`src/rtl/bin2bcd_seq_if.sv`:
```
// Converter request/result bundle: start + binary value in, busy/done + BCD result out.
// Latency: pure wiring, no registers.
// Backpressure: none; requester must observe busy, starts while busy are dropped by the slave.
interface bin2bcd_seq_if #(
    parameter int WIDTH  = 16,
    parameter int DIGITS = 5
);
    logic                  start;
    logic [WIDTH-1:0]      bin;
    logic                  busy;
    logic                  done;
    logic [4*DIGITS-1:0]   bcd;
    logic [15:0]           disp;
    logic                  ovf;

    modport master (
        output start, bin,
        input  busy, done, bcd, disp, ovf
    );

    modport slave (
        input  start, bin,
        output busy, done, bcd, disp, ovf
    );
endinterface

```
`src/rtl/bin2bcd_seq.sv`:
```
// Sequential binary-to-BCD converter (double dabble), one bit per cycle.
// Latency: start accepted at edge t -> busy t+1..t+WIDTH, done pulse + new result in t+WIDTH+1.
// Backpressure: start only accepted when busy=0 (IDLE or DONE); starts while busy are dropped.
module bin2bcd_seq #(
    parameter int WIDTH  = 16,
    parameter int DIGITS = 5
) (
    input  logic          clk,
    input  logic          RST,
    bin2bcd_seq_if.slave  io
);

    localparam int CNT_W = $clog2(WIDTH + 1);
    localparam int BCD_W = 4 * DIGITS;

    typedef enum logic [1:0] {
        IDLE  = 2'd0,
        SHIFT = 2'd1,
        DONE  = 2'd2
    } state_t;

    state_t               state;
    state_t               state_nxt;

    logic [WIDTH-1:0]     shift_q;
    logic [BCD_W-1:0]     scratch_q;
    logic [CNT_W-1:0]     cnt_q;

    logic [BCD_W-1:0]     scratch_adj;
    logic [BCD_W+WIDTH-1:0] shifted;
    logic [BCD_W-1:0]     scratch_nxt;
    logic [WIDTH-1:0]     shift_nxt;
    logic                 ovf_nxt;

    logic [BCD_W-1:0]     bcd_q;
    logic [15:0]          disp_q;
    logic                 ovf_q;
    logic                 done_q;

    logic                 accept;
    logic                 last_iter;

    // A new request is taken whenever no shift is in progress, including the DONE cycle.
    assign accept    = (state != SHIFT) && io.start;
    assign last_iter = (state == SHIFT) && (cnt_q == CNT_W'(1));

    // Add-3 correction: each scratch digit >= 5 gets +3 so the following shift carries into the next digit.
    always_comb begin
        scratch_adj = scratch_q;
        for (int d = 0; d < DIGITS; d++) begin
            if (scratch_q[4*d +: 4] >= 4'd5) begin
                scratch_adj[4*d +: 4] = scratch_q[4*d +: 4] + 4'd3;
            end
        end
    end

    // One-bit left shift of {scratch, shiftreg}; the shift register MSB enters scratch bit 0.
    assign shifted     = {scratch_adj, shift_q} << 1;
    assign scratch_nxt = shifted[BCD_W+WIDTH-1 -: BCD_W];
    assign shift_nxt   = shifted[WIDTH-1:0];

    // Overflow flag covers the digits beyond the four that reach the display.
    generate
        if (DIGITS > 4) begin : g_ovf
            assign ovf_nxt = |scratch_nxt[BCD_W-1:16];
        end else begin : g_no_ovf
            assign ovf_nxt = 1'b0;
        end
    endgenerate

    // State register.
    always_ff @(posedge clk) begin
        if (RST) begin
            state <= IDLE;
        end else begin
            state <= state_nxt;
        end
    end

    // Next-state logic: IDLE -> SHIFT on start, SHIFT for WIDTH cycles, single DONE cycle.
    always_comb begin
        state_nxt = state;
        case (state)
            IDLE:    if (io.start) state_nxt = SHIFT;
            SHIFT:   if (cnt_q == CNT_W'(1)) state_nxt = DONE;
            DONE:    state_nxt = io.start ? SHIFT : IDLE;
            default: state_nxt = IDLE;
        endcase
    end

    // Datapath: load on accept, iterate in SHIFT, publish the final scratch on the edge entering DONE
    // so the result and the done pulse appear together in the DONE cycle.
    always_ff @(posedge clk) begin
        if (RST) begin
            shift_q   <= '0;
            scratch_q <= '0;
            cnt_q     <= '0;
            bcd_q     <= '0;
            disp_q    <= '0;
            ovf_q     <= 1'b0;
            done_q    <= 1'b0;
        end else begin
            done_q <= 1'b0;
            if (accept) begin
                shift_q   <= io.bin;
                scratch_q <= '0;
                cnt_q     <= CNT_W'(WIDTH);
            end else if (state == SHIFT) begin
                shift_q   <= shift_nxt;
                scratch_q <= scratch_nxt;
                cnt_q     <= cnt_q - CNT_W'(1);
                if (last_iter) begin
                    bcd_q  <= scratch_nxt;
                    disp_q <= scratch_nxt[15:0];
                    ovf_q  <= ovf_nxt;
                    done_q <= 1'b1;
                end
            end
        end
    end

    assign io.busy = (state == SHIFT);
    assign io.done = done_q;
    assign io.bcd  = bcd_q;
    assign io.disp = disp_q;
    assign io.ovf  = ovf_q;

endmodule
```
`src/flat_wrapper.sv`:
```
// flat-port wrapper written by rule: the top's interface ports become plain ports
module bin2bcd_seq_flat 
#(
    parameter int WIDTH  = 16,
    parameter int DIGITS = 5
)
  (clk, RST, io_start, io_bin, io_busy, io_done, io_bcd, io_disp, io_ovf);
  bin2bcd_seq_if #(.WIDTH(WIDTH), .DIGITS(DIGITS)) io_i ();
  input  logic clk;
  input  logic RST;
  input wire logic [$bits(io_i.start)-1:0] io_start;
  input wire logic [$bits(io_i.bin)-1:0] io_bin;
  output wire logic [$bits(io_i.busy)-1:0] io_busy;
  output wire logic [$bits(io_i.done)-1:0] io_done;
  output wire logic [$bits(io_i.bcd)-1:0] io_bcd;
  output wire logic [$bits(io_i.disp)-1:0] io_disp;
  output wire logic [$bits(io_i.ovf)-1:0] io_ovf;
  assign io_i.start = io_start;
  assign io_i.bin = io_bin;
  assign io_busy = io_i.busy;
  assign io_done = io_i.done;
  assign io_bcd = io_i.bcd;
  assign io_disp = io_i.disp;
  assign io_ovf = io_i.ovf;
  bin2bcd_seq #(.WIDTH(WIDTH), .DIGITS(DIGITS)) u_core (.clk(clk), .RST(RST), .io(io_i));
endmodule
```
`config.mk`:
```
export PLATFORM = asap7
export DESIGN_NAME = bin2bcd_seq_flat
export DESIGN_NICKNAME = d
export VERILOG_FILES = /design/src/rtl/bin2bcd_seq_if.sv /design/src/rtl/bin2bcd_seq.sv /design/src/flat_wrapper.sv
export SDC_FILE = /design/constraint.sdc
export NUM_CORES = 1
export LEC_CHECK = 0
export BUFFER_PORTS_ARGS = -buffer_cell BUFx2_ASAP7_75t_R
export CORE_UTILIZATION = 31
export CORNER = WC
export CTS_CLUSTER_SIZE = 10
export DETAILED_ROUTE_END_ITERATION = 10
export PLACE_DENSITY = 0.57
export SKIP_LAST_GASP = 1
export SYNTH_ARGS = -nofsm -noshare
export SYNTH_HDL_FRONTEND = slang
export SYNTH_SLANG_ARGS = --single-unit
```
`constraint.sdc`:
```
# times in ps, capacitances in fF
create_clock -name clk -period 340 [get_ports clk]
set_input_delay 68 -clock clk [delete_from_list [all_inputs] [get_ports clk]]
set_output_delay 68 -clock clk [all_outputs]
set_load 2 [all_outputs]
```
---- After elaboration in Yosys (flattened, before gate mapping) ----
Index checks and enable logic that the tools add are counted.
Widths: inputs -> output; s select.
cells by class
  add/sub/neg operators ................... 6
  $lt $le $gt $ge ......................... 5
  equality and inequality tests ........... 6
  mux-type cells .......................... 14
  bitwise logic cells ..................... 2
  reduce and logical (&&, ||, !) cells .... 9
operators by type and width
  cell                 number
  $mux 16              2
  $ge 4x3->1 const B   5
  $add 4x2->4 const B  4
  $mux 4               4
  $mux 5               2
  $pmux 2 s3           1
  $eq 5x1->1 const B   1
  $sub 5x1->5 const B  1
  $mux 2               2
  $ne 2x1->1 const B   2
  $reduce_or 4->1      1
  $add 3x2->3 const B  1
  $mux 3               1
  $reduce_and 3->1     1
  $reduce_or 3->1      1
  $eq 2x1->1 const B   1
  $eq 2x2->1 const B   1
  $logic_and 1x1->1    2
  $logic_not 2->1      1
  $mux 1               2
  $ne 2x2->1 const B   1
  $not 1->1            2
  $reduce_and 2->1     1
  $reduce_bool 2->1    1
  $reduce_or 2->1      1
word-level totals
  flip-flop bits (word level) ............. 81
  input port bits ......................... 19
  output and inout port bits .............. 39
  logic and storage cells ................. 51

---- Longest topological paths before layout ----
Gate-level depths: netlist of the first run.
  word-level depth ........................ 4
  gate-level depth with buffers ........... 7

---- Least setup slack after synthesis of the first run ----
No wires, ideal clock.
  path type ............................... reg-to-reg
  from .................................... register u_core.state[0]
  to ...................................... register u_core.cnt_q[0]
  setup time .............................. 28.3 ps
  arrival time ............................ 317.7 ps
  path slack .............................. -6.0 ps
  stages on the path, launching flop included .. 7
  buffers on the path ..................... 2
  cells stage by stage .................... DFFHQNx1 -> INVx2 -> NAND2x2 -> BUFx3 -> BUFx2 -> AND3x1 -> OA21x2
on the way
  longest elaborated chain between the ends .. 3
  elaborated cells between the ends (all ways) .. 4
  classes of those cells .................. eq/ne: 2; reduce/logical: 2
ends and longest elaborated chain
  what                       line                source
  start: declaration         bin2bcd_seq.sv:22   state_t state;
  start signal: assignment   bin2bcd_seq.sv:76   state <= state_nxt;
  $ne 2x1->1                 bin2bcd_seq.sv:44   assign accept = (state != SHIFT) && io.start;
  $logic_and 1x1->1          bin2bcd_seq.sv:44
  $reduce_or 2->1 (no line)  --
  end signal: assignment     bin2bcd_seq.sv:107  cnt_q <= CNT_W'(WIDTH);
  end signal: assignment     bin2bcd_seq.sv:111  cnt_q <= cnt_q - CNT_W'(1);
  end: declaration           bin2bcd_seq.sv:27   logic [CNT_W-1:0] cnt_q;
Parallel ways exist; a longest one is shown, timed or not.
A chain may end at the register's enable or synchronous reset.

---- Worst setup path after layout of the first run ----
  from .................................... register u_core.state[0]
  to ...................................... output io_busy
on the way
  longest elaborated chain between the ends .. 1
ends and longest elaborated chain
  what              line                source
  $eq 2x1->1        bin2bcd_seq.sv:122  assign io.busy = (state == SHIFT);
  end: declaration  flat_wrapper.sv:13  output wire logic [$bits(io_i.busy)-1:0] io_busy;
No other way between the ends.

==> results.cfg, run 1 <==
[synth]
syn_area_per_cell_um2 = 0.128
yosys.area.top_type_share = 0.368
yosys-top-cells-area = DFFHQNx1 37%, OA211x2 9.5%, AOI211x1 8.2%
yosysUniqueCellTypes = 30
yosys.area.top_type = DFFHQNx1
ys.flop_type = DFFHQNx1
synth.most_common_cell = DFFHQNx1
synth_warnings = 1
ys_ff_latch = 65
syn_area_um2 = 51.5
synth_common_cells = 65 x DFFHQNx1, 44 x BUFx2, 43 x AO21x1
synthCells = 403
yosysSeqAreaShare = 0.368
syn_nets = 422
synthArstFlopShare = 0

[finish]
area_growth_pct = 12.2
fin_cells = 528
diodes = 0
drive_gt1_frac = 0.415
nFillCells = 753
final_util = 0.354
regArea_um2 = 19.0
design_area_um2 = 57.8
multi_input_area_um2 = 25.0
final_nets = 450

[status]
failed_checks = negative setup slack
status = complete, but fails checks

[floorplanning]
dieArea_um2 = 222
rows = 47
die_w_um = 14.9
pin_count = 58
chipHeight_um = 14.9
start_util = 0.316
core_um2 = 163

[sta]
tightestPinTransition_ps = 120
rsz0062_at_grt = true
fin_crit_sh = 1.06
fin_hold_ws_ps = 17.2
hold_viol = 0
finalSetupViolCount = 8
timing.fmax_mhz = 2790
fin_skew_ps = 5.65
slew_viol_final = 0
tns_ps = -46.0
max_slew_margin = 0.624
period_needed_ps = 359
setup_ws_ps = -18.8

[placed_design]
dp_cells = 506
dpl_cell_area_um2 = 54.7
gp_congestion = 0.515
dp_hpwl_um = 707
port_buffers = 57

[drt]
drtPass1Iterations = 4
post-route-drc-count = 0
num_vias = 3474
drtIter0Drc = 57
drt-total-wl_um = 991
wl_per_cell_um = 1.88
postRouteAntennaNets = 0
via_per_inst = 6.58

[pwr]
power_frac_clock = 0.283
p_int_uw = 291
combPwrFrac = 0.209
p_seq_frac = 0.508
p_per_area_mw_per_mm2 = 6890
swShare = 0.267
leakagePower_uw = 0.752
ir_drop_uv = 1720
power_switching_uw = 106

[clock_tree]
cts_buffer_depth = 2
cts_sinks = 65
cts_tree = done
hold_buffers = 0
root_buffer = BUFx4
clkLatencyLatePin_ps = 90
path_clk_slew_ps = 30
cts_buffers = 9
cts_htree_levels = 3

[global_routing]
grt_pass1_vias = 3338
globalRouteOverflowTotal = 0
groute.usage.overall = 0.0545
grt_max_degree = 24
grt_pass1_wl_mm = 1.58

[min_path]
whs_path_depth = 2
hp-class = input port to register

[worst_setup_path]
path_max_fanout = 2
worst_ep_arrival_time_ps = 291
path_class = register to output pin
critical-path-max-stage-delay_ps = 88
cp-end-kind = output pin
cp.required_ps = 272
cp-start-kind = register
crit_chain = INVx2 -> NAND2x2 -> INVx3 -> BUFx12f -> BUFx6f
r2r_cells = 8
cpMaxStageDelayCell = DFFHQNx1

[job]
max-cap-violations = 0
## through the flow
stage	setup WS, ps	total power [uW]
after floorplan	-1.01	276
after global placement	22.5	284
after detailed placement	19.0	285
after CTS	-21.8	395
after global routing	-36.1	411
final	-18.8	398
## logic make-up after synthesis
logic type	share of synthesized area
AO/OA/AOI/OAI	0.310
XOR/XNOR	0.0156
buffers and inverters	0.151
flip-flops	0.368
AND/OR/NAND/NOR	0.155
## sequential cells by signal (all words and copies together) (netlist names)
register	count
u_core.cnt_q	5
u_core.state	2
u_core.io.disp	15
u_core.io.done	1
u_core.scratch_q	20
u_core.io.ovf	1
u_core.io.bcd	5
u_core.shift_q	16
## critical path: cells and delay by family, from the launching register on
kind,cells,cell delay [ps]
flops,1,88
buf+inv,4,91
simple gates,1,22
## power groups by stage
stage | sequential, uW | clock (uW) | combinational [uW]
floorplan | 207 | 0 | 68.5
global placement | 209 | 0 | 75.8
detailed placement | 209 | 0 | 76.0
CTS | 202 | 115 | 78.7
global route | 203 | 121 | 87.8
finish | 202 | 112 | 83.2
## final timing paths
| kind | startpoint | endpoint | slack [ps] |
|---|---|---|---|
| max | u_core.state[0] | io_busy | -19 |
| min | RST | u_core.io.disp[11] | 17 |
| max reg2reg | u_core.state[0] | u_core.scratch_q[17] | -11 |
| min reg2reg | u_core.shift_q[14] | u_core.shift_q[15] | 81 |
## placed cells by master, fill, tap and decap left out, types with 4 or more instances in the layout
master,n
OR2x2,13
BUFx12f,4
NAND2x1,38
OR3x1,7
DFFHQNx1,65
BUFx3,6
AOI211x1,24
BUFx2,73
AND2x2,5
BUFx4,10
OAI21x1,8
BUFx6f,7
AND4x1,6
OA211x2,42
INVx1,38
AOI21x1,9
AO21x1,43
OA21x2,7
AND3x1,9
## per-layer routing
layer / routed length (um) / GRT usage / vias up
M4: 80 / 0.0286 / 33
M3: 461 / 0.100 / 146
M2: 423 / 0.123 / 1896
M6: 0 / 0 / 0
M5: 26 / 0.0150 / 0
M1: - / - / 1399
M7: 0 / 0 / -
## area by class of cell
| class | instances | area share |
|---|---|---|
| Sequential cell | 65 | 0.328 |
| Tap cell | 94 | 0.0475 |
| Inverter | 40 | 0.0310 |
| Multi-Input combinational cell | 227 | 0.433 |
| Timing Repair Buffer | 88 | 0.136 |
| Clock buffer | 14 | 0.0245 |
## what timing repair did
item                       4_1_cts  5_1_grt
setup endpoints to repair        1       29
setup buffers                    5        2
gates cloned                     0        2
gates resized for setup          4       14
pin swaps                        0        2
No activity file was read; power rests on OpenSTA's default activity.
==> inputs of run 2 (changes only) <==
- PLACE_DENSITY: 0.57 -> default
==> run 2 against run 1 <==
The flow still finishes with violations (negative setup slack). Clock-buffer cell count unchanged. Hold slack better by 16 ps. Fmax up 4.5%. Core utilization down 0.37 points. Register-to-register slack better by 8 ps. Via count down 2.9%. Clock skew up 0.73 ps. Die area unchanged. Global-route usage about the same. Design area down 1.0%. Clock power up 18%. Critical path type is now register to register. Largest power group unchanged.
==> results.cfg, run 2 (synthesis results as in run 1) <==
[status]
status = complete, but fails checks
failed_checks = negative setup slack

[sta]
setup_ws_ps = -3.39
fin_skew_ps = 6.38
max_slew_margin = 0.542
slew_viol_final = 0
fin_crit_sh = 1.01
finalSetupViolCount = 8
period_needed_ps = 343
hold_viol = 0
rsz0062_at_grt = true
fin_hold_ws_ps = 33.0
tightestPinTransition_ps = 147
timing.fmax_mhz = 2910

[clock_tree]
cts_tree = done
path_clk_slew_ps = 30
clkLatencyLatePin_ps = 90
cts_sinks = 65
cts_htree_levels = 3
cts_buffers = 9
cts_buffer_depth = 2
root_buffer = BUFx4

[pwr]
combPwrFrac = 0.191
p_per_area_mw_per_mm2 = 7210
ir_drop_uv = 2030
p_int_uw = 303
p_seq_frac = 0.490
leakagePower_uw = 0.734
swShare = 0.263
power_frac_clock = 0.319
power_switching_uw = 108
p_total_uw = 412

[finish]
design_area_um2 = 57.2
nFillCells = 777
max_flop_register = u_core.scratch_q
mostFrequentLayoutCell = BUFx2
drive_gt1_frac = 0.414
largest_reg_flops = 20
diodes = 0
final_nets = 450
final_util = 0.351
fin_cells = 529
area_growth_pct = 11.0
layout_common_cells = 79 x BUFx2, 65 x DFFHQNx1, 43 x AO21x1

[drt]
drtPass1Iterations = 4
post-route-drc-count = 0
num_vias = 3373
drtIter0Drc = 109
via_per_inst = 6.38
wl_per_cell_um = 1.83
postRouteAntennaNets = 0
drt-total-wl_um = 969

[floorplanning]
dieArea_um2 = 222
die_w_um = 14.9
chipHeight_um = 14.9
pin_count = 58
core_um2 = 163
rows = 47
start_util = 0.316

[worst_setup_path]
worst_ep_arrival_time_ps = 412
path_delay_family = buffers and inverters
rr_endpoint = u_core.scratch_q[9]
cpMaxStageDelayCell = DFFHQNx1
cp.required_ps = 408
path_max_fanout = 26
cp-start-kind = register
cp.depth = 7
crit_chain = INVx2 -> NAND2x2 -> BUFx2 -> BUFx12f -> AO21x1 -> BUFx6f -> AOI21x1
critical-path-max-stage-delay_ps = 88
crit_start = u_core.state[0]
path_class = register to register
timing.critical_path.buf_inv = 4
r2r_cells = 7
r2r-start = u_core.state[0]
cp-end-kind = register
r2r_setup_slack_ps = -3
critPathCapture = u_core.scratch_q[9]

[job]
max-cap-violations = 0

[min_path]
hp-class = input port to register
whs_path_depth = 3

[placed_design]
dpl_cell_area_um2 = 54.6
dp_cells = 507
dp_hpwl_um = 696
gp_congestion = 0.534
port_buffers = 57

[global_routing]
grt_pass1_vias = 3389
grt_max_degree = 27
grt_pass1_wl_mm = 1.60
globalRouteOverflowTotal = 0
groute.usage.overall = 0.0550
[run 2: cell count changes in the layout (fill, tap and decap cells not counted), moves of 2 or more]
| cell | before | now |
|---|---|---|
| BUFx6f | 7 | 5 |
| BUFx10 | 1 | 3 |
| BUFx2 | 73 | 79 |
| BUFx12f | 4 | 1 |
| BUFx3 | 6 | 4 |
[run 2: how the worst min path moves through the flow]
stage / start / endpoint / slack, ps
after global routing: io_bin[0] / u_core.shift_q[0] / 27
final: io_bin[0] / u_core.shift_q[0] / 33
after CTS: io_bin[0] / u_core.shift_q[0] / 29
after global placement: u_core.shift_q[10] / u_core.shift_q[11] / 83
after floorplan: u_core.shift_q[9] / u_core.shift_q[10] / 81
after detailed placement: u_core.shift_q[2] / u_core.shift_q[3] / 84
[run 2: power by group through the flow]
stage,clock (uW),combinational (uW),sequential [uW]
after floorplan,0,68.5,207
after global placement,0,74.8,209
after detailed placement,0,75.3,209
after CTS,134,78.3,202
after global routing,139,83.5,203
final,132,78.6,202
[run 2: layout make-up]
| class | instances | area (um^2) | area share |
|---|---|---|---|
| multi-input combinational | 227 | 24.8 | 0.435 |
| sequential | 65 | 19.0 | 0.332 |
| timing repair buffer | 88 | 7.07 | 0.124 |
| tap | 94 | 2.74 | 0.0479 |
| inverter | 40 | 1.81 | 0.0316 |
| clock buffer | 14 | 1.68 | 0.0293 |
| clock inverter | 1 | 0.0729 | 0.00128 |
[run 2: worst register-to-register path: cells and delay by family (launching register included)]
kind	cells	stage delay, ps
buffers and inverters	4	143
DFF	1	88
AOI/OAI and AO/OA	2	72
and+or+nand+nor	1	21
[run 2: routing by layer]
layer  up-vias  GRT usage  routed length [um]  share of wire
M1        1400          -                   -              -
M2        1782      0.120                 385           0.40
M3         158      0.106                 463           0.48
M4          33     0.0268                  95          0.098
M5           0     0.0150                  25          0.026
M6           0          0                   0              0
M7           -          0                   0              0
[run 2: per-stage QoR]
step	worst slack, ps	TNS, ps
floorplan	-1.01	-1.37
detailed placement	10.8	0
finish	-3.39	-13.3
global placement	15.3	0
CTS	-0.977	-0.977
global route	-13.1	-143
[run 2: what timing repair did]
item / CTS / global route
gates cloned: 0 / 1
setup buffers: 5 / 1
pin swaps: 2 / 0
setup endpoints to repair: 1 / 27
hold buffers: 0 / 0
gates resized for setup: 5 / 3
==> inputs of run 3 (changes only) <==
- PLACE_DENSITY_LB_ADDON: default -> 0.15
==> run 3 against run 2 <==
The run still ends with negative setup slack unresolved. Global-route usage is 0.28 points higher. Design area fell by 0.71%. Combinational power is essentially flat. Non-clock buffer count up 3. Clock skew fell by 1.1 ps. Critical endpoint is now u_core.scratch_q[2].
==> results.cfg, run 3 (synthesis results as in run 1) <==
[sta]
slew_viol_final = 0
setup_ws_ps = -0.817
rsz0062_at_grt = true
tightestPinTransition_ps = 127
hold_viol = 0
max_slew_margin = 0.602
fin_crit_sh = 1.00
finalSetupViolCount = 3
period_needed_ps = 341
tns_ps = -0.977
timing.fmax_mhz = 2930
fin_hold_ws_ps = 29.7
fin_skew_ps = 5.32

[worst_setup_path]
path_class = register to register
cpMaxStageDelayCell = DFFHQNx1
path_delay_family = compound AO/OA/AOI/OAI gates
critical-path-max-stage-delay_ps = 88
worst_ep_arrival_time_ps = 423
cp.required_ps = 423
crit_chain = INVx2 -> NAND2x2 -> INVx4 -> BUFx3 -> OA21x2 -> OA211x2
cp-start-kind = register
cp-end-kind = register
timing.critical_path.buf_inv = 3
path_max_fanout = 15

[drt]
post-route-drc-count = 0
drtIter0Drc = 99
num_vias = 3457
drt-total-wl_mm = 1.02
top_layer_used = M5
via_per_inst = 6.53
postRouteAntennaNets = 0
wl_m4_um = 71
wl_m2_um = 466
wl_per_cell_um = 1.93
drtPass1Iterations = 4
dr_wl_m3_um = 449

[clock_tree]
cts_buffer_depth = 2
root_buffer = BUFx4
cts_buffers = 9
path_clk_slew_ps = 30
cts_htree_levels = 3
cts_sinks = 65
clkLatencyLatePin_ps = 90
cts_tree = done
hold_buffers = 0

[finish]
final_nets = 452
mostFrequentLayoutCell = BUFx2
design_area_um2 = 56.8
area_growth_pct = 10.2
diodes = 0
layout_common_cells = 79 x BUFx2, 65 x DFFHQNx1, 43 x AO21x1
nFillCells = 793
drive_gt1_frac = 0.414
max_flop_register = u_core.scratch_q
largest_reg_flops = 20
fin_cells = 529

[job]
max-cap-violations = 0

[global_routing]
globalRouteOverflowTotal = 0
grt_pass1_wl_mm = 1.62
grt_pass1_vias = 3194
groute.usage.overall = 0.0578
grt_max_degree = 24

[status]
status = complete, but fails checks
failed_checks = negative setup slack

[min_path]
hp-class = input port to register

[floorplanning]
start_util = 0.316
die_w_um = 14.9
chipHeight_um = 14.9
rows = 47
pin_count = 58
dieArea_um2 = 222
core_um2 = 163

[placed_design]
post-place-ws_ps = 1.30
dp_hpwl_um = 746
port_buffers = 57
gp_congestion = 0.527
dp_cells = 510
dpl_cell_area_um2 = 54.9

[pwr]
ir_drop_uv = 1510
p_per_area_mw_per_mm2 = 6870
leakagePower_uw = 0.725
==> run 3: through the flow <==
| stage | power [uW] | utilization |
|---|---|---|
| detailed placement | 286 | 0.337 |
| floorplan | 276 | - |
| global route | 404 | 0.348 |
| CTS | 393 | 0.347 |
| finish | 390 | 0.348 |
| global placement | 286 | 0.337 |
==> run 3: area by class of cell <==
cell class,count,area (um^2),area share
repair buffers,91,7.17,0.126
well taps,94,2.74,0.0483
flip-flops and latches,65,19.0,0.334
multi-input cells,226,24.7,0.436
inverters,40,1.81,0.0319
clock buffers,13,1.34,0.0236
==> run 3: worst paths after layout <==
path	start	slack [ps]	cells after the start	end
max	u_core.state[0]	-0.8	6	u_core.scratch_q[2]
min	io_bin[0]	30	3	u_core.shift_q[0]
max reg2reg	u_core.state[0]	-0.8	6	u_core.scratch_q[2]
min reg2reg	u_core.shift_q[10]	83	1	u_core.shift_q[11]
==> run 3: routing by layer <==
layer  GRT usage  vias up
M7             0        -
M6             0        0
M5        0.0237        0
M4        0.0217       37
M3         0.102      152
M2         0.136     1868
M1             -     1400
==> run 3: worst min-delay path: stages <==
cell,delay [ps]
BUFx2,23
AO21x1,28
AND3x1,23
==> run 3: power breakdown <==
group / leakage [uW] / switching [uW] / internal, uW
sequential: 0.171 / 8.69 / 193
combinational: 0.532 / 39.5 / 38.7
clock: 0.0215 / 57.4 / 51.9
==> run 3: what timing repair did <==
| item | 4_1_cts | 5_1_grt |
|---|---|---|
| resized for setup | 3 | 0 |
| setup buffers | 4 | 2 |
| gates cloned | 0 | 0 |
| pin swaps | 2 | 1 |
| endpoints found under the setup margin | 4 | 38 |
